The PDK used here is ASAP7 with modified .lib files: the timing, capacitance and power values were changed, while the .lef, .gds and wire RC files are unchanged. All results below are for the modified .lib, and differ from what the original PDK gives.

==> src/rtl/ps2_host_tx.sv <==
// PS/2 host-to-device transmitter: inhibit, request-to-send, shift one
// odd-parity byte on device clocks, check the device ACK, report done/error.
// Optional build macro PS2_HOST_TX_RETRY_EN: on an error the byte is retried
// up to twice (three attempts) before tx_error is reported.
module ps2_host_tx #(
  parameter int unsigned CLK_HZ           = 100_000_000,
  parameter int unsigned INHIBIT_US       = 100,
  parameter int unsigned START_TIMEOUT_US = 15000,
  parameter int unsigned BIT_TIMEOUT_US   = 2000
) (
  input  logic       clk,
  input  logic       reset_n,
  input  logic       tx_start,
  input  logic [7:0] tx_data,
  input  logic       ps2_clk_in,
  input  logic       ps2_data_in,
  output logic       ps2_clk_oe,
  output logic       ps2_data_oe,
  output logic       busy,
  output logic       tx_done,
  output logic       tx_error
);

  localparam int unsigned CYC_PER_US = CLK_HZ / 1_000_000;
  localparam int unsigned INH_CYC    = CYC_PER_US * INHIBIT_US;
  localparam int unsigned START_CYC  = CYC_PER_US * START_TIMEOUT_US;
  localparam int unsigned FRAME_CYC  = CYC_PER_US * BIT_TIMEOUT_US;
  localparam int unsigned MAX_A      = (INH_CYC > START_CYC) ? INH_CYC : START_CYC;
  localparam int unsigned MAX_CYC    = (MAX_A > FRAME_CYC) ? MAX_A : FRAME_CYC;
  localparam int          CNT_W      = $clog2(MAX_CYC + 1);

  localparam logic [CNT_W-1:0] INH_LAST   = CNT_W'(INH_CYC - 1);
  localparam logic [CNT_W-1:0] START_LAST = CNT_W'(START_CYC - 1);
  localparam logic [CNT_W-1:0] FRAME_LAST = CNT_W'(FRAME_CYC - 1);

  typedef enum logic [3:0] {
    S_IDLE, S_INHIBIT, S_RTS, S_WAIT_CLK, S_SHIFT,
    S_ACK, S_WAIT_IDLE, S_DONE, S_ERROR
  } state_t;

  state_t           state_q, state_d;
  logic [9:0]       frame_q, frame_d;     // {stop, parity, d7..d0}
  logic [3:0]       bit_cnt_q, bit_cnt_d;
  logic [CNT_W-1:0] cnt_q, cnt_d;
  logic             clk_oe_q, clk_oe_d;
  logic             data_oe_q, data_oe_d;
  logic             busy_q, busy_d;
  logic             done_q, done_d;
  logic             error_q, error_d;
  logic [1:0]       clk_sync_q, data_sync_q;
  logic             clk_prev_q;
  logic             fall;
  logic             fail;
`ifdef PS2_HOST_TX_RETRY_EN
  logic [1:0]       retry_q, retry_d;
`endif

  // Two-flop synchronizers and previous clock level for falling-edge detect.
  // Reset to 1 so an idle bus never looks like a falling edge.
  always_ff @(posedge clk or negedge reset_n) begin
    if (!reset_n) begin
      clk_sync_q  <= 2'b11;
      data_sync_q <= 2'b11;
      clk_prev_q  <= 1'b1;
    end else begin
      clk_sync_q  <= {clk_sync_q[0], ps2_clk_in};
      data_sync_q <= {data_sync_q[0], ps2_data_in};
      clk_prev_q  <= clk_sync_q[1];
    end
  end

  assign fall = clk_prev_q & ~clk_sync_q[1];

  // State, datapath and registered outputs.
  always_ff @(posedge clk or negedge reset_n) begin
    if (!reset_n) begin
      state_q   <= S_IDLE;
      frame_q   <= '0;
      bit_cnt_q <= '0;
      cnt_q     <= '0;
      clk_oe_q  <= 1'b0;
      data_oe_q <= 1'b0;
      busy_q    <= 1'b0;
      done_q    <= 1'b0;
      error_q   <= 1'b0;
`ifdef PS2_HOST_TX_RETRY_EN
      retry_q   <= '0;
`endif
    end else begin
      state_q   <= state_d;
      frame_q   <= frame_d;
      bit_cnt_q <= bit_cnt_d;
      cnt_q     <= cnt_d;
      clk_oe_q  <= clk_oe_d;
      data_oe_q <= data_oe_d;
      busy_q    <= busy_d;
      done_q    <= done_d;
      error_q   <= error_d;
`ifdef PS2_HOST_TX_RETRY_EN
      retry_q   <= retry_d;
`endif
    end
  end

  // Next-state logic; output registers are loaded alongside the state change
  // so each output is valid in the same cycle as the state that owns it.
  always_comb begin
    state_d   = state_q;
    frame_d   = frame_q;
    bit_cnt_d = bit_cnt_q;
    cnt_d     = cnt_q + CNT_W'(1);
    clk_oe_d  = clk_oe_q;
    data_oe_d = data_oe_q;
    busy_d    = busy_q;
    done_d    = 1'b0;
    error_d   = 1'b0;
    fail      = 1'b0;
`ifdef PS2_HOST_TX_RETRY_EN
    retry_d   = retry_q;
`endif

    case (state_q)
      S_IDLE: begin
        cnt_d     = '0;
        clk_oe_d  = 1'b0;
        data_oe_d = 1'b0;
        if (tx_start) begin
          frame_d  = {1'b1, ~^tx_data, tx_data};
          busy_d   = 1'b1;
          clk_oe_d = 1'b1;
          state_d  = S_INHIBIT;
`ifdef PS2_HOST_TX_RETRY_EN
          retry_d  = '0;
`endif
        end
      end
      S_INHIBIT: begin
        if (cnt_q == INH_LAST) begin
          data_oe_d = 1'b1;
          state_d   = S_RTS;
        end
      end
      S_RTS: begin
        // Releasing the clock with data held low is the start bit.
        clk_oe_d = 1'b0;
        cnt_d    = '0;
        state_d  = S_WAIT_CLK;
      end
      S_WAIT_CLK: begin
        if (fall) begin
          data_oe_d = ~frame_q[0];
          bit_cnt_d = 4'd1;
          cnt_d     = '0;
          state_d   = S_SHIFT;
        end else if (cnt_q == START_LAST) begin
          fail = 1'b1;
        end
      end
      S_SHIFT: begin
        if (cnt_q == FRAME_LAST) begin
          fail = 1'b1;
        end else if (fall) begin
          data_oe_d = ~frame_q[bit_cnt_q];
          bit_cnt_d = bit_cnt_q + 4'd1;
          if (bit_cnt_q == 4'd9) state_d = S_ACK;
        end
      end
      S_ACK: begin
        if (cnt_q == FRAME_LAST) begin
          fail = 1'b1;
        end else if (fall) begin
          if (data_sync_q[1]) fail = 1'b1;
          else                state_d = S_WAIT_IDLE;
        end
      end
      S_WAIT_IDLE: begin
        if (cnt_q == FRAME_LAST) begin
          fail = 1'b1;
        end else if (clk_sync_q[1] && data_sync_q[1]) begin
          done_d  = 1'b1;
          busy_d  = 1'b0;
          state_d = S_DONE;
        end
      end
      S_DONE:  state_d = S_IDLE;
      S_ERROR: state_d = S_IDLE;
      default: state_d = S_IDLE;
    endcase

    // Common failure path: release the bus, then retry or report.
    if (fail) begin
      clk_oe_d  = 1'b0;
      data_oe_d = 1'b0;
`ifdef PS2_HOST_TX_RETRY_EN
      if (retry_q != 2'd2) begin
        retry_d  = retry_q + 2'd1;
        clk_oe_d = 1'b1;
        cnt_d    = '0;
        state_d  = S_INHIBIT;
      end else begin
        error_d = 1'b1;
        busy_d  = 1'b0;
        state_d = S_ERROR;
      end
`else
      error_d = 1'b1;
      busy_d  = 1'b0;
      state_d = S_ERROR;
`endif
    end
  end

  assign ps2_clk_oe  = clk_oe_q;
  assign ps2_data_oe = data_oe_q;
  assign busy        = busy_q;
  assign tx_done     = done_q;
  assign tx_error    = error_q;

endmodule

==> config.mk <==
export PLATFORM = asap7
export DESIGN_NAME = ps2_host_tx
export DESIGN_NICKNAME = d
export VERILOG_FILES = /design/src/rtl/ps2_host_tx.sv
export SDC_FILE = /design/constraint.sdc
export NUM_CORES = 1
export LEC_CHECK = 0
export ABC_CLOCK_PERIOD_IN_PS = 590
export BUFFER_PORTS_ARGS = -buffer_cell BUFx2_ASAP7_75t_R
export CAP_MARGIN = 25
export CORE_MARGIN = 1.5
export CORE_UTILIZATION = 40
export CORNER = TC
export CTS_BUF_LIST = BUFx16f_ASAP7_75t_R
export DETAILED_ROUTE_END_ITERATION = 10
export PLACE_DENSITY_LB_ADDON = 0.15
export SYNTH_ARGS = -nofsm -noshare
export SYNTH_HDL_FRONTEND = slang
export SYNTH_SLANG_ARGS = --single-unit
export TC_NLDM_LIB_FILES = /design/modified/asap7sc7p5t_AO_RVT_TT_nldm_211120.lib /design/modified/asap7sc7p5t_INVBUF_RVT_TT_nldm_220122.lib /design/modified/asap7sc7p5t_OA_RVT_TT_nldm_211120.lib /design/modified/asap7sc7p5t_SIMPLE_RVT_TT_nldm_211120.lib /design/modified/asap7sc7p5t_SEQ_RVT_TT_nldm_220123.lib
==> constraint.sdc <==
# times in ps, capacitances in fF
create_clock -name clk -period 590 [get_ports clk]
set_clock_uncertainty 10 [all_clocks]
set_input_delay 88.5 -clock clk [delete_from_list [all_inputs] [get_ports clk]]
set_output_delay 88.5 -clock clk [all_outputs]
set_load 2 [all_outputs]
==> asap7_excerpts/config.mk <==
# Excerpt of asap7/config.mk
# The design's config.mk overrides what is set with ?=.
export DONT_USE_CELLS          = *x1p*_ASAP7* *xp*_ASAP7*
export DONT_USE_CELLS          += SDF* ICG*
export MIN_ROUTING_LAYER       ?= M2
export MIN_CLK_ROUTING_LAYER   ?= M4
export MAX_ROUTING_LAYER       ?= M7
==> asap7_excerpts/tech.lef <==
# Excerpt of asap7/lef/asap7_tech_1x_201209.lef
LAYER M1
  TYPE ROUTING ;
  DIRECTION VERTICAL ;
  PITCH 0.036 ;
  WIDTH 0.018 ;
END M1
LAYER M2
  TYPE ROUTING ;
  DIRECTION HORIZONTAL ;
  WIDTH 0.018 ;
  PITCH 0.045 0.036 ;
END M2
LAYER M3
  TYPE ROUTING ;
  DIRECTION VERTICAL ;
  PITCH 0.036 ;
  WIDTH 0.018 ;
END M3
LAYER M4
  TYPE ROUTING ;
  DIRECTION HORIZONTAL ;
  PITCH 0.048 ;
  WIDTH 0.024 ;
END M4
LAYER M5
  TYPE ROUTING ;
  DIRECTION VERTICAL ;
  PITCH 0.048 ;
  WIDTH 0.024 ;
END M5
LAYER M6
  TYPE ROUTING ;
  DIRECTION HORIZONTAL ;
  PITCH 0.064 ;
  WIDTH 0.032 ;
END M6
LAYER M7
  TYPE ROUTING ;
  DIRECTION VERTICAL ;
  PITCH 0.064 ;
  WIDTH 0.032 ;
  TYPE ROUTING ;
  DIRECTION VERTICAL ;
END M7
# Excerpt of asap7/lef/asap7sc7p5t_28_R_1x_220121a.lef
SITE asap7sc7p5t
  CLASS CORE ;
  SIZE 0.054 BY 0.270 ;
END asap7sc7p5t
==> asap7_excerpts/setRC.tcl <==
# Excerpt of asap7/setRC.tcl
# kohm/um and fF/um, for estimates until the routed wires are extracted.
set_layer_rc -layer M2 -resistance 4.62311E-02 -capacitance 1.84542E-01
set_layer_rc -layer M3 -resistance 3.63251E-02 -capacitance 1.53955E-01
set_layer_rc -layer M4 -resistance 2.03083E-02 -capacitance 1.89434E-01
set_layer_rc -layer M5 -resistance 1.93005E-02 -capacitance 1.71593E-01
set_layer_rc -layer M6 -resistance 1.18619E-02 -capacitance 1.76146E-01
set_layer_rc -layer M7 -resistance 1.25311E-02 -capacitance 1.47030E-01
set_wire_rc -signal -resistance 3.23151E-02 -capacitance 1.73323E-01
set_wire_rc -clock -resistance 5.13971E-02 -capacitance 1.44549E-01
==> asap7_excerpts/modified/cells.lib <==
/* modified .lib: these are not the original PDK's values */
/* An excerpt, not the whole library; the values are the modified ones that the flow read. It holds,
   for a selection of cell families, the type with the most total area after synthesis of the first
   run. Some cells of the worst setup path after synthesis of the first run are included. Delay
   tables are given for some arcs of that path, cut to the rows and columns near its slews and
   loads. Of an arc's conditions, only those that set its delay on the path are kept. The other
   tables are samples, cut to their first index points. Units and nominal conditions, the same in
   each file, are given once. Other cells, attributes and tables are omitted. */
/* /design/modified/asap7sc7p5t_AO_RVT_TT_nldm_211120.lib (modified) */
library (asap7sc7p5t_AO_RVT_TT_nldm_211120) {
  delay_model : table_lookup;
  capacitive_load_unit (1,ff);
  leakage_power_unit : "1pW";
  time_unit : "1ps";
  voltage_unit : "1V";
  nom_voltage : 0.7;
  lu_table_template (delay_template_7x7_x1) {
    variable_1 : input_net_transition;
    variable_2 : total_output_net_capacitance;
  }
  cell (AOI21x1_ASAP7_75t_R) {
    area : 0.11664;
    leakage_power () {
      value : 93.9497;
    }
    pin (Y) {
      direction : output;
      function : "(!A1 * !B) + (!A2 * !B)";
      timing () {
        related_pin : "A1";
        timing_sense : negative_unate;
        timing_type : combinational;
        cell_rise (delay_template_7x7_x1) {
          index_1 ("5, 10");
          index_2 ("0.36, 0.72");
          values ( \
            "12.9117, 15.3263", \
            "14.8825, 17.2742" \
          );
        }
      }
    }
    pin (A1) {
      direction : input;
      capacitance : 0.923392;
    }
    pin (A2) {
      direction : input;
      capacitance : 0.79953;
    }
    pin (B) {
      direction : input;
      capacitance : 0.941527;
    }
  }
}
/* /design/modified/asap7sc7p5t_INVBUF_RVT_TT_nldm_220122.lib (modified) */
library (asap7sc7p5t_INVBUF_RVT_TT_nldm_211120) {
  lu_table_template (delay_template_7x7_x1) {
    variable_1 : input_net_transition;
    variable_2 : total_output_net_capacitance;
  }
  cell (BUFx2_ASAP7_75t_R) {
    area : 0.0729;
    leakage_power () {
      value : 133.697;
    }
    pin (Y) {
      direction : output;
      function : "A";
    }
    pin (A) {
      direction : input;
      capacitance : 0.486194;
    }
  }
  cell (BUFx6f_ASAP7_75t_R) {
    area : 0.1458;
    pin (Y) {
      direction : output;
      function : "A";
      timing () {
        related_pin : "A";
        timing_sense : positive_unate;
        timing_type : combinational;
        cell_fall (delay_template_7x7_x1) {
          index_1 ("10, 20");
          index_2 ("2.88, 5.76, 11.52");
          values ( \
            "15.3866, 17.3445, 20.6221", \
            "18.4965, 20.4266, 23.7046" \
          );
        }
      }
    }
    pin (A) {
      direction : input;
      capacitance : 1.09461;
    }
  }
  cell (INVx1_ASAP7_75t_R) {
    area : 0.04374;
    leakage_power () {
      value : 47.5777;
    }
    pin (Y) {
      direction : output;
      function : "!A";
      timing () {
        related_pin : "A";
        timing_sense : negative_unate;
        timing_type : combinational;
        cell_rise (delay_template_7x7_x1) {
          index_1 ("5, 10, 20");
          index_2 ("0.72, 1.44");
          values ( \
            "9.39372, 13.3841", \
            "11.8311, 15.7976", \
            "15.7668, 20.7653" \
          );
        }
      }
    }
    pin (A) {
      direction : input;
      capacitance : 0.60133;
    }
  }
}
/* /design/modified/asap7sc7p5t_OA_RVT_TT_nldm_211120.lib (modified) */
library (asap7sc7p5t_OA_RVT_TT_nldm_211120) {
  lu_table_template (delay_template_7x7_x1) {
    variable_1 : input_net_transition;
    variable_2 : total_output_net_capacitance;
  }
  cell (OAI21x1_ASAP7_75t_R) {
    area : 0.11664;
    leakage_power () {
      value : 71.4434;
    }
    pin (Y) {
      direction : output;
      function : "(!A1 * !A2) + (!B)";
      timing () {
        related_pin : "A1";
        timing_sense : negative_unate;
        timing_type : combinational;
        cell_rise (delay_template_7x7_x1) {
          index_1 ("5, 10");
          index_2 ("0.72, 1.44");
          values ( \
            "10.5382, 13.445", \
            "12.0856, 15.0215" \
          );
        }
      }
    }
    pin (A1) {
      direction : input;
      capacitance : 1.03453;
    }
    pin (A2) {
      direction : input;
      capacitance : 0.885822;
    }
    pin (B) {
      direction : input;
      capacitance : 1.16314;
    }
  }
}
/* /design/modified/asap7sc7p5t_SIMPLE_RVT_TT_nldm_211120.lib (modified) */
library (asap7sc7p5t_SIMPLE_RVT_TT_nldm_211120) {
  lu_table_template (delay_template_7x7_x1) {
    variable_1 : input_net_transition;
    variable_2 : total_output_net_capacitance;
  }
  power_lut_template (power_template_7x7_x1) {
    variable_1 : input_transition_time;
    variable_2 : total_output_net_capacitance;
  }
  cell (AND2x4_ASAP7_75t_R) {
    area : 0.1458;
    pin (Y) {
      direction : output;
      function : "(A * B)";
      timing () {
        related_pin : "B";
        timing_sense : positive_unate;
        timing_type : combinational;
        cell_fall (delay_template_7x7_x1) {
          index_1 ("20, 40");
          index_2 ("2.88, 5.76");
          values ( \
            "35.1421, 39.6997", \
            "44.5669, 49.219" \
          );
        }
      }
    }
    pin (A) {
      direction : input;
      capacitance : 0.961451;
    }
    pin (B) {
      direction : input;
      capacitance : 0.927232;
    }
  }
  cell (AND3x1_ASAP7_75t_R) {
    area : 0.08748;
    leakage_power () {
      value : 57.4332;
    }
    pin (Y) {
      direction : output;
      function : "(A * B * C)";
    }
    pin (A) {
      direction : input;
      capacitance : 0.55437;
    }
    pin (B) {
      direction : input;
      capacitance : 0.519834;
    }
    pin (C) {
      direction : input;
      capacitance : 0.519153;
    }
  }
  cell (NAND2x1_ASAP7_75t_R) {
    area : 0.08748;
    leakage_power () {
      value : 41.9683;
    }
    pin (Y) {
      direction : output;
      function : "(!A) + (!B)";
      timing () {
        related_pin : "A";
        timing_sense : negative_unate;
        timing_type : combinational;
        cell_rise (delay_template_7x7_x1) {
          index_1 ("5, 10");
          index_2 ("0.72, 1.44");
          values ( \
            "14.7355, 18.9446", \
            "17.1713, 21.5187" \
          );
        }
      }
      internal_power () {
        related_pin : "B";
        rise_power (power_template_7x7_x1) {
          index_1 ("5, 10");
          index_2 ("0.72, 1.44");
          values ( \
            "0.174506, 0.181447", \
            "0.16764, 0.173079" \
          );
        }
      }
    }
    pin (A) {
      direction : input;
      capacitance : 0.792146;
    }
    pin (B) {
      direction : input;
      capacitance : 0.792265;
    }
  }
  cell (NOR2x1_ASAP7_75t_R) {
    area : 0.08748;
    leakage_power () {
      value : 75.4978;
    }
    pin (Y) {
      direction : output;
      function : "(!A * !B)";
      timing () {
        related_pin : "A";
        timing_sense : negative_unate;
        timing_type : combinational;
        cell_rise (delay_template_7x7_x1) {
          index_1 ("5, 10, 20");
          index_2 ("0.72, 1.44");
          values ( \
            "13.7693, 17.9317", \
            "16, 20.1953", \
            "19.5418, 24.2101" \
          );
        }
      }
    }
    pin (A) {
      direction : input;
      capacitance : 0.75102;
    }
    pin (B) {
      direction : input;
      capacitance : 0.762885;
    }
  }
  cell (OR3x1_ASAP7_75t_R) {
    area : 0.08748;
    leakage_power () {
      value : 57.2962;
    }
    pin (Y) {
      direction : output;
      function : "(A) + (B) + (C)";
      timing () {
        related_pin : "B";
        timing_sense : positive_unate;
        timing_type : combinational;
        cell_fall (delay_template_7x7_x1) {
          index_1 ("10, 20, 40");
          index_2 ("0.72, 1.44");
          values ( \
            "26.285, 29.5837", \
            "28.4888, 31.7889", \
            "32.6107, 35.951" \
          );
        }
      }
      internal_power () {
        related_pin : "C";
        rise_power (power_template_7x7_x1) {
          index_1 ("5, 10");
          index_2 ("0.72, 1.44");
          values ( \
            "0.0956324, 0.0996336", \
            "0.0921064, 0.0960333" \
          );
        }
      }
    }
    pin (A) {
      direction : input;
      capacitance : 0.496868;
    }
    pin (B) {
      direction : input;
      capacitance : 0.464572;
    }
    pin (C) {
      direction : input;
      capacitance : 0.464812;
    }
  }
  cell (OR5x1_ASAP7_75t_R) {
    area : 0.11664;
    pin (Y) {
      direction : output;
      function : "(A) + (B) + (C) + (D) + (E)";
      timing () {
        related_pin : "C";
        timing_sense : positive_unate;
        timing_type : combinational;
        cell_fall (delay_template_7x7_x1) {
          index_1 ("40, 80, 160");
          index_2 ("0.72, 1.44");
          values ( \
            "46.0206, 50.2168", \
            "51.889, 56.2151", \
            "60.596, 65.1139" \
          );
        }
      }
      timing () {
        related_pin : "D";
        timing_sense : positive_unate;
        timing_type : combinational;
        cell_fall (delay_template_7x7_x1) {
          index_1 ("5, 10, 20");
          index_2 ("0.72, 1.44");
          values ( \
            "41.1155, 45.2746", \
            "42.1598, 46.34", \
            "44.0191, 48.1828" \
          );
        }
      }
    }
    pin (A) {
      direction : input;
      capacitance : 0.433995;
    }
    pin (B) {
      direction : input;
      capacitance : 0.39452;
    }
    pin (C) {
      direction : input;
      capacitance : 0.393125;
    }
    pin (D) {
      direction : input;
      capacitance : 0.393654;
    }
    pin (E) {
      direction : input;
      capacitance : 0.424993;
    }
  }
  cell (TIEHIx1_ASAP7_75t_R) {
    area : 0.04374;
    leakage_power () {
      value : 0.394575;
    }
    pin (H) {
      direction : output;
      function : "1";
    }
  }
  cell (XNOR2x2_ASAP7_75t_R) {
    area : 0.16038;
    leakage_power () {
      value : 175.037;
    }
    pin (Y) {
      direction : output;
      function : "(A * B) + (!A * !B)";
    }
    pin (A) {
      direction : input;
      capacitance : 0.729491;
    }
    pin (B) {
      direction : input;
      capacitance : 0.705261;
    }
  }
  cell (XOR2x1_ASAP7_75t_R) {
    area : 0.17496;
    pin (Y) {
      direction : output;
      function : "(A * !B) + (!A * B)";
      timing () {
        related_pin : "B";
        timing_sense : positive_unate;
        timing_type : combinational;
        when : "!A";
        cell_fall (delay_template_7x7_x1) {
          index_1 ("10, 20");
          index_2 ("0.72, 1.44, 2.88");
          values ( \
            "39.6866, 43.0867, 48.6744", \
            "45.0826, 48.5099, 54.1647" \
          );
        }
      }
    }
    pin (A) {
      direction : input;
      capacitance : 1.13925;
    }
    pin (B) {
      direction : input;
      capacitance : 1.14194;
    }
  }
}
/* /design/modified/asap7sc7p5t_SEQ_RVT_TT_nldm_220123.lib (modified) */
library (asap7sc7p5t_SEQ_RVT_TT_nldm_220123) {
  lu_table_template (delay_template_7x7) {
    variable_1 : input_net_transition;
    variable_2 : total_output_net_capacitance;
  }
  power_lut_template (passive_power_template_7x1) {
    variable_1 : input_transition_time;
  }
  cell (DFFASRHQNx1_ASAP7_75t_R) {
    area : 0.37908;
    leakage_power () {
      value : 199.103;
    }
    pin (QN) {
      direction : output;
      function : "IQN";
      timing () {
        related_pin : "CLK";
        timing_sense : non_unate;
        timing_type : rising_edge;
        cell_fall (delay_template_7x7) {
          index_1 ("5, 10, 20");
          index_2 ("1.44, 2.88, 5.76, 11.52");
          values ( \
            "86.0368, 99.4798, 119.355, 151.345", \
            "88.5897, 102.039, 121.914, 153.911", \
            "93.561, 107.013, 126.892, 158.891" \
          );
        }
      }
    }
    pin (CLK) {
      direction : input;
      capacitance : 0.370319;
      internal_power () {
        when : "(!D * !RESETN * !SETN * !QN)";
        rise_power (passive_power_template_7x1) {
          index_1 ("5, 10, 20");
          values ( \
            "0.336438, 0.332776, 0.326627" \
          );
        }
      }
    }
    pin (D) {
      direction : input;
      capacitance : 0.449343;
    }
    pin (RESETN) {
      direction : input;
      capacitance : 0.591832;
    }
    pin (SETN) {
      direction : input;
      capacitance : 0.86356;
    }
    ff (IQN,IQNN) {
      clear : "!SETN";
      clocked_on : "CLK";
      next_state : "!D";
      preset : "!RESETN";
    }
  }
}
Results with the modified .lib:
## The excerpt's cells in the synthesized netlist of the first run

Instances and area:

| cell | number | area (um2) |
|---|---|---|
| DFFASRHQNx1 | 49 | 18.575 |
| NAND2x1 | 23 | 2.012 |
| OR3x1 | 21 | 1.837 |
| OAI21x1 | 14 | 1.633 |
| INVx1 | 33 | 1.443 |
| AND3x1 | 15 | 1.312 |
| AOI21x1 | 10 | 1.166 |
| XNOR2x2 | 7 | 1.123 |
| OR5x1 | 9 | 1.050 |
| BUFx2 | 13 | 0.948 |
| NOR2x1 | 9 | 0.787 |
| XOR2x1 | 1 | 0.175 |
| AND2x4 | 1 | 0.146 |
| BUFx6f | 1 | 0.146 |
| TIEHIx1 | 1 | 0.044 |
| types not in the excerpt (19) | 73 | 7.713 |
| all cells | 280 | 40.110 |

## Worst setup path after synthesis of the first run, arc by arc

Ideal clock, no wire load.

| launch | value |
|---|---|
| kind | register to register |
| launch clock arrival | 0.0 ps |

Arc by arc:

| cell | pins | transitions | slew at the input (ps) | output load (fF) | cell delay (ps) | arrival at the output (ps) |
|---|---|---|---|---|---|---|
| DFFASRHQNx1 | CLK -> QN | rise -> fall | 0.0 | 3.47 | 101.0 | 101.0 |
| OR5x1 | C -> Y | fall -> fall | 62.1 | 0.57 | 48.4 | 149.4 |
| BUFx3 | A -> Y | fall -> fall | 14.4 | 4.40 | 21.0 | 170.4 |
| OR3x1 | B -> Y | fall -> fall | 12.7 | 1.09 | 28.6 | 199.0 |
| BUFx6f | A -> Y | fall -> fall | 13.3 | 4.96 | 17.8 | 216.9 |
| OR5x1 | D -> Y | fall -> fall | 9.0 | 0.57 | 41.1 | 258.0 |
| BUFx3 | A -> Y | fall -> fall | 14.5 | 4.08 | 20.7 | 278.7 |
| OR2x6 | B -> Y | fall -> fall | 12.1 | 2.50 | 25.1 | 303.8 |
| XOR2x1 | B -> Y | fall -> fall | 11.8 | 0.93 | 41.7 | 345.4 |
| AND2x4 | B -> Y | fall -> fall | 35.5 | 0.45 | 38.5 | 383.9 |

| end of the path | value |
|---|---|
| data arrival time | 383.9 ps |
| required time | 567.0 ps |
| path slack | 183.1 ps |

Results with the modified .lib:
==> impl_metrics.env, run 1 <==
export IMPL_hold_depth=1
export IMPL_first_global_vias=2529
export IMPL_grt_ovfl_total=0
export IMPL_syn_area_um2=40.11
export IMPL_synthArstFlopShare_pct=100.0
export IMPL_io_buffers=17
export IMPL_rsz0062_at_grt="no"
export IMPL_crit_type="flop to flop"
export IMPL_cp_slowest_stage_delay_ps=129
export IMPL_drtPass1Iterations=4
export IMPL_worst_slew_pin_transition_ps=158.7
export IMPL_cts_buffer_depth=2
export IMPL_die_y_um=13.01
export IMPL_syn2layout_area_growth_pct=15.56
export IMPL_synthCells=280
export IMPL_synth_top_area_share_pct=46.31
export IMPL_avgSynthCellArea_um2=0.1433
export IMPL_die_x_um=13.01
export IMPL_use_m2_pct=12.50
export IMPL_wire_per_inst_um=1.655
export IMPL_timing_final_crit_share_pct=76.74
export IMPL_p_per_area_nw_per_um2=9270
export IMPL_drc=0
export IMPL_status="completed"
export IMPL_crit_chain="INVx1 -> AND4x1 -> OA21x2 -> OR5x1 -> OR5x1 -> AOI21x1"
export IMPL_start_util_pct=41.31
export IMPL_worstSetupEndpointType="flop"
export IMPL_via_per_inst=6.308
export IMPL_crit_top_cell="OR5x1"
export IMPL_synth_seq_area_share_pct=46.31
export IMPL_r2r_cells=6
export IMPL_root_buffer="BUFx16f"
export IMPL_fillers=537
export IMPL_crit_buf_inv=1
export IMPL_detail_route_antenna_nets=0
export IMPL_drive_above_1_share_pct=20.29
export IMPL_fin_area_um2=46.35
export IMPL_p_leak_nw=21.35
export IMPL_cts_resized=0
export IMPL_reg2reg_from="state_q[0]"
export IMPL_reg2reg_to="state_q[1]"
export IMPL_regToRegSetupSlack_ps=137
export IMPL_num_io_pins=18
export IMPL_final_cell_mix="49 x DFFASRHQNx1, 49 x TIEHIx1, 33 x INVx1, 23 x NAND2x1, 21 x OR3x1"
export IMPL_synth_top_cell_by_area="DFFASRHQNx1"
export IMPL_grt_busiest_layer="M2"
export IMPL_min_from="ps2_data_in"
export IMPL_drt_iter0_drc=78
export IMPL_synth_distinct_cells=34
export IMPL_cap_viol_max_count=0
export IMPL_vias=2599
export IMPL_grt_max_degree=50
export IMPL_m4_usage_pct=1.334
export IMPL_crit_fanout=11
export IMPL_period_minus_slack_ps=452.8
export IMPL_cts_buffers_inserted=5
export IMPL_synth_warnings=1
export IMPL_cts_hold_buffers_added=0
export IMPL_grt_usage_pct=5.261
export IMPL_fin_setup_tns_ps=0
export IMPL_rows=36
export IMPL_fmax_mhz=2209
export IMPL_hpwl_um=497.9
export IMPL_clock_latency_ps=35
export IMPL_postCtsSetupBuffers=0
export IMPL_finalNetCount=352
export IMPL_synthFlopType="DFFASRHQNx1"
export IMPL_cts_tree="done"
export IMPL_vdd_ir_drop_max_mv=2.649
export IMPL_crit_family="simple AND/OR/NAND/NOR gates"
export IMPL_core_um2=97.10
export IMPL_setup_viol=0
export IMPL_drt_wl_total_um=682
export IMPL_cts_max_level=2
export IMPL_min_to="data_sync_q[0]"
export IMPL_start_kind="flop"
export IMPL_grt_pass1_wl_um=1161
export IMPL_die_area_um2=169.3
export IMPL_worstPathArrival_ps=445
export IMPL_worstPathRequired_ps=582
export IMPL_clk_pin_slew_ps=10
export IMPL_dpl_cell_area_um2=44.54
export IMPL_gp_congestion=0.5530
export IMPL_maxSlewViolCount=0
export IMPL_cts_sinks=49
export IMPL_cpMaxStageDelayCell="DFFASRHQNx1"
export IMPL_antennaDiodeCount=0
export IMPL_ys_ff_latch=49
export IMPL_hold_violations=0
export IMPL_hold_class="input port to flop"
export IMPL_grt_use_m3_pct=10.14
export IMPL_total_power_mw=0.4296
export IMPL_synth_area_top_cells="DFFASRHQNx1 46%, NAND2x1 5.0%, OR3x1 4.6%, OAI21x1 4.1%, INVx1 3.6%"
export IMPL_relSlewSlack_pct=50.40
## logic make-up (layout without fill, tap and decap cells)
group | Yosys count | after routing | share of synthesized area [%]
AOI/OAI and AO/OA | 54 | 54 | 15.16
xor gates and xnor gates | 10 | 10 | 4.035
buffers and inverters | 50 | 62 | 6.943
DFF | 49 | 49 | 46.31
other | 1 | 49 | 0.1091
and+or+nand+nor | 116 | 116 | 27.44
## power by group
group	switching [mW]	total [mW]	internal (mW)
combinational	0.0694	0.159	0.0895
sequential	0.0206	0.149	0.128
clock	0.0338	0.122	0.0880
total	0.124	0.430	0.306
## metal layers
layer	wire [um]	vias to the layer above
M1	-	1028
M2	294	1456
M3	326	100
M4	44	15
M5	16	0
M6	0	0
M7	0	-
## cells in the mapped netlist (5+ instances only)
cell type and n:
DFFASRHQNx1 49, INVx1 33, NAND2x1 23, OR3x1 21, AND3x1 15, OAI21x1 14
AO21x1 13, BUFx2 13, AOI21x1 10, OR4x1 10, NOR2x1 9, OR5x1 9
AND2x2 8, AND4x1 8, OR2x2 7, XNOR2x2 7, OA211x2 6, OA21x2 5
## per-stage QoR
step	hold WS [ps]	std cells	utilization [%]	setup WS, ps
after detailed placement	61.00	404	45.87	138.4
after floorplan	39.03	328	-	183.1
final	37.98	412	47.73	137.2
after global placement	60.04	404	45.87	144.4
after CTS	37.30	412	47.73	139.3
after global routing	35.49	412	47.73	117.2
## flip-flops by register name, indices dropped and copies added (netlist names)
register and flops:
bit_cnt_q 4, clk_prev_q 1, state_q 4, ps2_data_oe 1, tx_error 1, busy 1
ps2_clk_oe 1, tx_done 1, clk_sync_q 2, cnt_q 21, data_sync_q 2, frame_q 10
## final cells by class
type | instances | area [um^2] | area share, %
multi-input combinational | 180 | 18.71 | 40.36
timing repair buffer | 20 | 1.502 | 3.240
inverter | 34 | 1.516 | 3.271
tap | 72 | 2.100 | 4.530
tie | 49 | 2.143 | 4.624
clock buffer | 5 | 1.604 | 3.460
clock inverter | 3 | 0.2041 | 0.4404
sequential | 49 | 18.57 | 40.08
## worst max-delay path by stage
| stage | startpoint | end | slack, ps | cells after the start |
|---|---|---|---|---|
| 6_report | state_q[0] | state_q[1] | 137 | 6 |
| 5_1_grt | state_q[0] | cnt_q[5] | 117 | 6 |
| 4_1_cts | state_q[0] | cnt_q[5] | 139 | 6 |
| 3_5_place_dp | state_q[0] | cnt_q[11] | 138 | 5 |
| 3_3_place_gp | state_q[0] | bit_cnt_q[3] | 144 | 6 |
| 2_1_floorplan | cnt_q[0] | cnt_q[18] | 183 | 9 |
(Power assumes the default switching activity.)
==> run 2: changes to the inputs <==
ABC_AREA = 1   (was not set)
ABC_CLOCK_PERIOD_IN_PS = 370   (was 590)
clock period = 370 ps   (was 590 ps; I/O delays follow)
Results with the modified .lib:
==> impl_metrics.env, run 2 <==
export IMPL_num_io_pins=18
export IMPL_wl_m2_um=350
export IMPL_core_um2=107.5
export IMPL_fin_setup_tns_ps=0
export IMPL_cts_hold_buffers_added=0
export IMPL_period_minus_slack_ps=350.3
export IMPL_vias=2951
export IMPL_reg2reg_to="bit_cnt_q[0]"
export IMPL_worstSetupEndpointType="flop"
export IMPL_worst_slew_pin_transition_ps=164.1
export IMPL_rows=38
export IMPL_highest_layer="M5"
export IMPL_hold_violations=0
export IMPL_grt_usage_pct=5.409
export IMPL_drt_wl_total_um=763
export IMPL_p_leak_nw=29.83
export IMPL_fmax_mhz=2854
export IMPL_relSlewSlack_pct=48.71
export IMPL_p_comb_share_pct=47.1
export IMPL_finalNetCount=441
export IMPL_drive_above_1_share_pct=25.53
export IMPL_status="completed"
export IMPL_detail_route_antenna_nets=0
export IMPL_avgSynthCellArea_um2=0.1327
export IMPL_drtPass1Iterations=2
export IMPL_maxSlewViolCount=0
export IMPL_fin_ws_ps=19.65
export IMPL_reg2reg_from="state_q[3]"
export IMPL_cts_tree="done"
export IMPL_die_area_um2=183.0
export IMPL_cts_buffer_depth=2
export IMPL_crit_fanout=7
export IMPL_dpl_cell_area_um2=51.93
export IMPL_p_int_mw=0.5418
export IMPL_hold_depth=1
export IMPL_antennaDiodeCount=0
export IMPL_cts_buffers_inserted=5
export IMPL_via_per_inst=5.867
export IMPL_drc=0
export IMPL_synth_distinct_cells=30
export IMPL_root_buffer="BUFx16f"
export IMPL_grt_pass1_wl_um=1292
export IMPL_pwr_share_seq_pct=29.2
export IMPL_cap_viol_max_count=0
export IMPL_worstSetupEndpoint="bit_cnt_q[0]"
export IMPL_rsz0062_at_grt="no"
export IMPL_start_util_pct=41.25
export IMPL_cts_resized=0
export IMPL_wl_m4_um=40
export IMPL_synth_top_area_share_pct=41.89
export IMPL_yosysMostFrequentCell="DFFASRHQNx1"
export IMPL_synth_area_top_cells="DFFASRHQNx1 42%, NAND2x1 7.7%, OAI21x1 6.8%, OR3x1 6.5%, NOR2x1 5.9%"
export IMPL_worstPathArrival_ps=348
export IMPL_synthCells=334
export IMPL_switchingPower_mw=0.2425
export IMPL_fin_area_um2=53.60
export IMPL_setup_worst_path_start="state_q[3]"
export IMPL_io_buffers=17
export IMPL_yosys_top_cells_count="49 x DFFASRHQNx1, 42 x INVx1, 39 x NAND2x1, 33 x OR3x1, 30 x NOR2x1"
export IMPL_synth_warnings=1
export IMPL_regToRegSetupSlack_ps=20
export IMPL_setup_viol=0
export IMPL_synthFlopType="DFFASRHQNx1"
export IMPL_syn_area_um2=44.34
export IMPL_drt_iter0_drc=42
export IMPL_worstPathRequired_ps=368
export IMPL_wire_per_inst_um=1.517
export IMPL_clk_pin_slew_ps=10
export IMPL_power_share_clock_pct=23.7
export IMPL_swShare_pct=30.92
export IMPL_preCtsSetupSlack_ps=19.39
export IMPL_synth_seq_area_share_pct=41.89
export IMPL_hold_class="input port to flop"
export IMPL_reg_largest_list="cnt_q (21), frame_q (10)"
export IMPL_syn2layout_area_growth_pct=20.88
export IMPL_crit_type="flop to flop"
export IMPL_synth_top_cell_by_area="DFFASRHQNx1"
export IMPL_ys_ff_latch=49
export IMPL_timing_final_crit_share_pct=94.69
export IMPL_die_x_um=13.53
export IMPL_final_cell_mix="49 x DFFASRHQNx1, 49 x TIEHIx1, 41 x INVx1, 39 x NAND2x1, 33 x OR3x1"
export IMPL_vdd_ir_drop_max_mv=5.357
export IMPL_grt_max_degree=50
export IMPL_p_per_area_nw_per_um2=14630
export IMPL_synthArstFlopShare_pct=100.0
export IMPL_cts_sinks=49
export IMPL_clock_latency_ps=36
export IMPL_top_register="cnt_q"
export IMPL_postLayoutCoreUtil_pct=49.86
export IMPL_start_kind="flop"
export IMPL_grt_ovfl_total=0
export IMPL_die_y_um=13.53
export IMPL_gp_congestion=0.5313
export IMPL_first_global_vias=2773
export IMPL_hpwl_um=596.9
export IMPL_wl_m3_um=352
export IMPL_r2r_cells=6
export IMPL_postCtsSetupBuffers=0
export IMPL_largest_register_ffs=21
export IMPL_cts_max_level=2
==> run 2: area by class of cell <==
cell class / instances / area (um^2)
timing repair buffer: 49 / 4.039
clock buffer: 5 / 1.604
inverter: 51 / 2.449
clock inverter: 1 / 0.05832
tie: 49 / 2.143
sequential: 49 / 18.57
multi-input combinational: 223 / 22.51
tap: 76 / 2.216
fill: 597 / 53.89
==> run 2: worst min-delay path by stage <==
| stage | start | endpoint | slack [ps] |
|---|---|---|---|
| after floorplan | reset_n | clk_prev_q | 6 |
| after detailed placement | ps2_clk_in | clk_sync_q[0] | 44 |
| after global routing | ps2_clk_in | clk_sync_q[0] | 2 |
| final | ps2_clk_in | clk_sync_q[0] | 4 |
| after CTS | ps2_clk_in | clk_sync_q[0] | 3 |
| after global placement | ps2_clk_in | clk_sync_q[0] | 44 |
==> run 2: power by group through the flow <==
stage | Sequential, mW | Clock [mW] | Combinational, mW
5_1_grt | 0.231 | 0.194 | 0.388
3_5_place_dp | 0.231 | 0 | 0.371
3_3_place_gp | 0.231 | 0 | 0.369
6_report | 0.229 | 0.186 | 0.369
4_1_cts | 0.229 | 0.190 | 0.372
2_1_floorplan | 0.235 | 0 | 0.303
==> run 2: cells by family after synthesis <==
family,after synthesis,share of synthesized area (%)
AOI/OAI and AO/OA,63,15.13
xor gates and xnor gates,7,2.532
buffers and inverters,61,7.366
DFF,49,41.89
other,1,0.09865
and+or+nand+nor,153,32.98
==> run 2: routing by layer <==
layer / GRT usage [%] / up-vias
M1: - / 1212
M2: 13.37 / 1650
M3: 9.860 / 79
M4: 1.574 / 10
M5: 1.797 / 0
M6: 0 / 0
M7: 0 / -
==> run 2: critical path, cell delays in order (launching register included) <==
cell         delay, ps
DFFASRHQNx1         94
INVx1               41
OR3x1               51
AND2x2              47
OR3x1               32
INVx1               21
OA21x2              26
==> run 2: metrics by stage <==
stage               power [mW]  cells  hold slack (ps)
finish                  0.7843    503            3.648
global placement        0.6005    497            44.01
CTS                     0.7907    503            2.940
detailed placement      0.6023    497            44.17
floorplan               0.5372    382            6.032
global route            0.8135    503            1.510
==> run 3: changes to the inputs <==
CTS_BUF_LIST = not set   (was BUFx16f_ASAP7_75t_R)
Results with the modified .lib:
==> impl_metrics.env, run 3 (synthesis gave the netlist of run 2 again) <==
export IMPL_start_util_pct=41.25
export IMPL_final_cell_mix="49 x DFFASRHQNx1, 49 x TIEHIx1, 41 x INVx1, 39 x NAND2x1, 33 x OR3x1"
export IMPL_relSlewSlack_pct=49.18
export IMPL_hold_violations=0
export IMPL_drc=0
export IMPL_worstPathRequired_ps=381
export IMPL_fmax_mhz=2816
export IMPL_grt_pass1_wl_um=1301
export IMPL_timing_hold_ws_ps=11.68
export IMPL_grt_ovfl_total=0
export IMPL_period_minus_slack_ps=355.2
export IMPL_top_register="cnt_q"
export IMPL_cpMaxStageDelayCell="DFFASRHQNx1"
export IMPL_cp_slowest_stage_delay_ps=89
export IMPL_num_io_pins=18
export IMPL_hold_class="input port to async pin"
export IMPL_cts_max_level=2
export IMPL_finalNetCount=446
export IMPL_via_per_inst=5.886
export IMPL_grt_usage_pct=5.406
export IMPL_worstSetupEndpointType="flop"
export IMPL_drtPass1Iterations=4
export IMPL_crit_chain="BUFx3 -> OR2x2 -> NOR2x1 -> NAND2x1 -> OR4x1 -> NOR2x1 -> OR3x1 -> BUFx3 -> NAND2x1 -> OAI21x1"
export IMPL_timing_final_crit_share_pct=95.99
export IMPL_drive_above_1_share_pct=26.39
export IMPL_regToRegSetupSlack_ps=15
export IMPL_setup_viol=0
export IMPL_largest_register_ffs=21
export IMPL_worstPathArrival_ps=367
export IMPL_crit_fanout=5
export IMPL_syn2layout_area_growth_pct=19.24
export IMPL_r2r_cells=10
export IMPL_core_um2=107.5
export IMPL_vdd_ir_drop_max_mv=5.111
export IMPL_postCtsSetupBuffers=0
export IMPL_die_area_um2=183.0
export IMPL_drt_iter0_drc=38
export IMPL_cap_viol_max_count=0
export IMPL_status="completed"
export IMPL_detail_route_antenna_nets=0
export IMPL_vias=2990
export IMPL_fin_setup_tns_ps=0
export IMPL_crit_buf_inv=2
export IMPL_rows=38
export IMPL_reg2reg_to="bit_cnt_q[2]"
export IMPL_hpwl_um=596.9
export IMPL_p_per_area_nw_per_um2=12740
export IMPL_die_y_um=13.53
export IMPL_fin_area_um2=52.87
export IMPL_drt_wl_total_um=764
export IMPL_reg_largest_list="cnt_q (21), frame_q (10)"
export IMPL_dpl_cell_area_um2=51.93
export IMPL_gp_congestion=0.5313
export IMPL_clock_latency_ps=48
export IMPL_root_buffer="BUFx2"
export IMPL_crit_type="flop to flop"
export IMPL_start_kind="flop"
export IMPL_wire_per_inst_um=1.504
export IMPL_cts_sinks=49
export IMPL_rsz0062_at_grt="no"
export IMPL_die_x_um=13.53
export IMPL_cts_buffer_depth=2
export IMPL_io_buffers=17
export IMPL_cts_buffers_inserted=5
export IMPL_p_leak_nw=28.25
export IMPL_worst_slew_pin_transition_ps=162.6
export IMPL_antennaDiodeCount=0
export IMPL_maxSlewViolCount=0
export IMPL_cts_tree="done"
export IMPL_reg2reg_from="cnt_q[4]"
export IMPL_grt_max_degree=50
export IMPL_clk_pin_slew_ps=33
export IMPL_first_global_vias=2799
export IMPL_crit_family="simple AND/OR/NAND/NOR gates"
-- run 3: changes by cell type in the layout (fill, tap and decap cells not counted) --
cell and delta:
BUFx10 +1, BUFx16f -5, BUFx2 +10, INVx2 -1
-- run 3: layout make-up --
| type | instances | area [um^2] |
|---|---|---|
| multi-input cells | 223 | 22.51 |
| fillers | 590 | 54.62 |
| clock buffers | 6 | 0.5686 |
| repair buffers | 54 | 4.403 |
| well taps | 76 | 2.216 |
| flip-flops and latches | 49 | 18.57 |
| inverters | 51 | 2.449 |
| tie cells | 49 | 2.143 |
-- run 3: worst max-delay path by stage --
stage                     from            to  slack (ps)  cells after the start
global placement     cnt_q[20]    ps2_clk_oe          24                     10
CTS                  cnt_q[13]  bit_cnt_q[0]          15                      8
floorplan           state_q[2]   ps2_data_oe        0.01                     11
detailed placement   cnt_q[20]    ps2_clk_oe          19                     10
global route        state_q[3]   ps2_data_oe         0.3                     10
finish                cnt_q[4]  bit_cnt_q[2]          15                     10
-- run 3: routing by layer --
metal	track usage, %	share of wire, %	up-vias	wire length [um]
M1	-	-	1222	-
M7	0	0	-	0
M6	0	0	0	0
M4	1.530	6.2	11	47
M5	1.595	2.2	0	17
M3	9.960	47	104	356
M2	13.45	45	1653	342
-- run 3: timing repair --
item	CTS	global route
hold buffers	4	1
setup endpoints to repair	0	1
endpoints found under the hold margin	2	1
gates resized for setup	0	0
-- run 3: metrics by stage --
stage	power [mW]	worst slack [ps]	util [%]	cells
after floorplan	0.5372	0.01021	-	382
after global placement	0.6005	23.88	48.32	497
after detailed placement	0.6023	19.39	48.32	497
after CTS	0.6786	15.06	49.12	507
after global routing	0.7017	0.2709	49.19	508
final	0.6733	14.85	49.19	508
-- run 3: report_power, final --
| group | internal (mW) | switching (mW) |
|---|---|---|
| Combinational | 0.197 | 0.174 |
| Clock | 0.0367 | 0.0400 |
| Sequential | 0.207 | 0.0194 |
| Total | 0.440 | 0.233 |
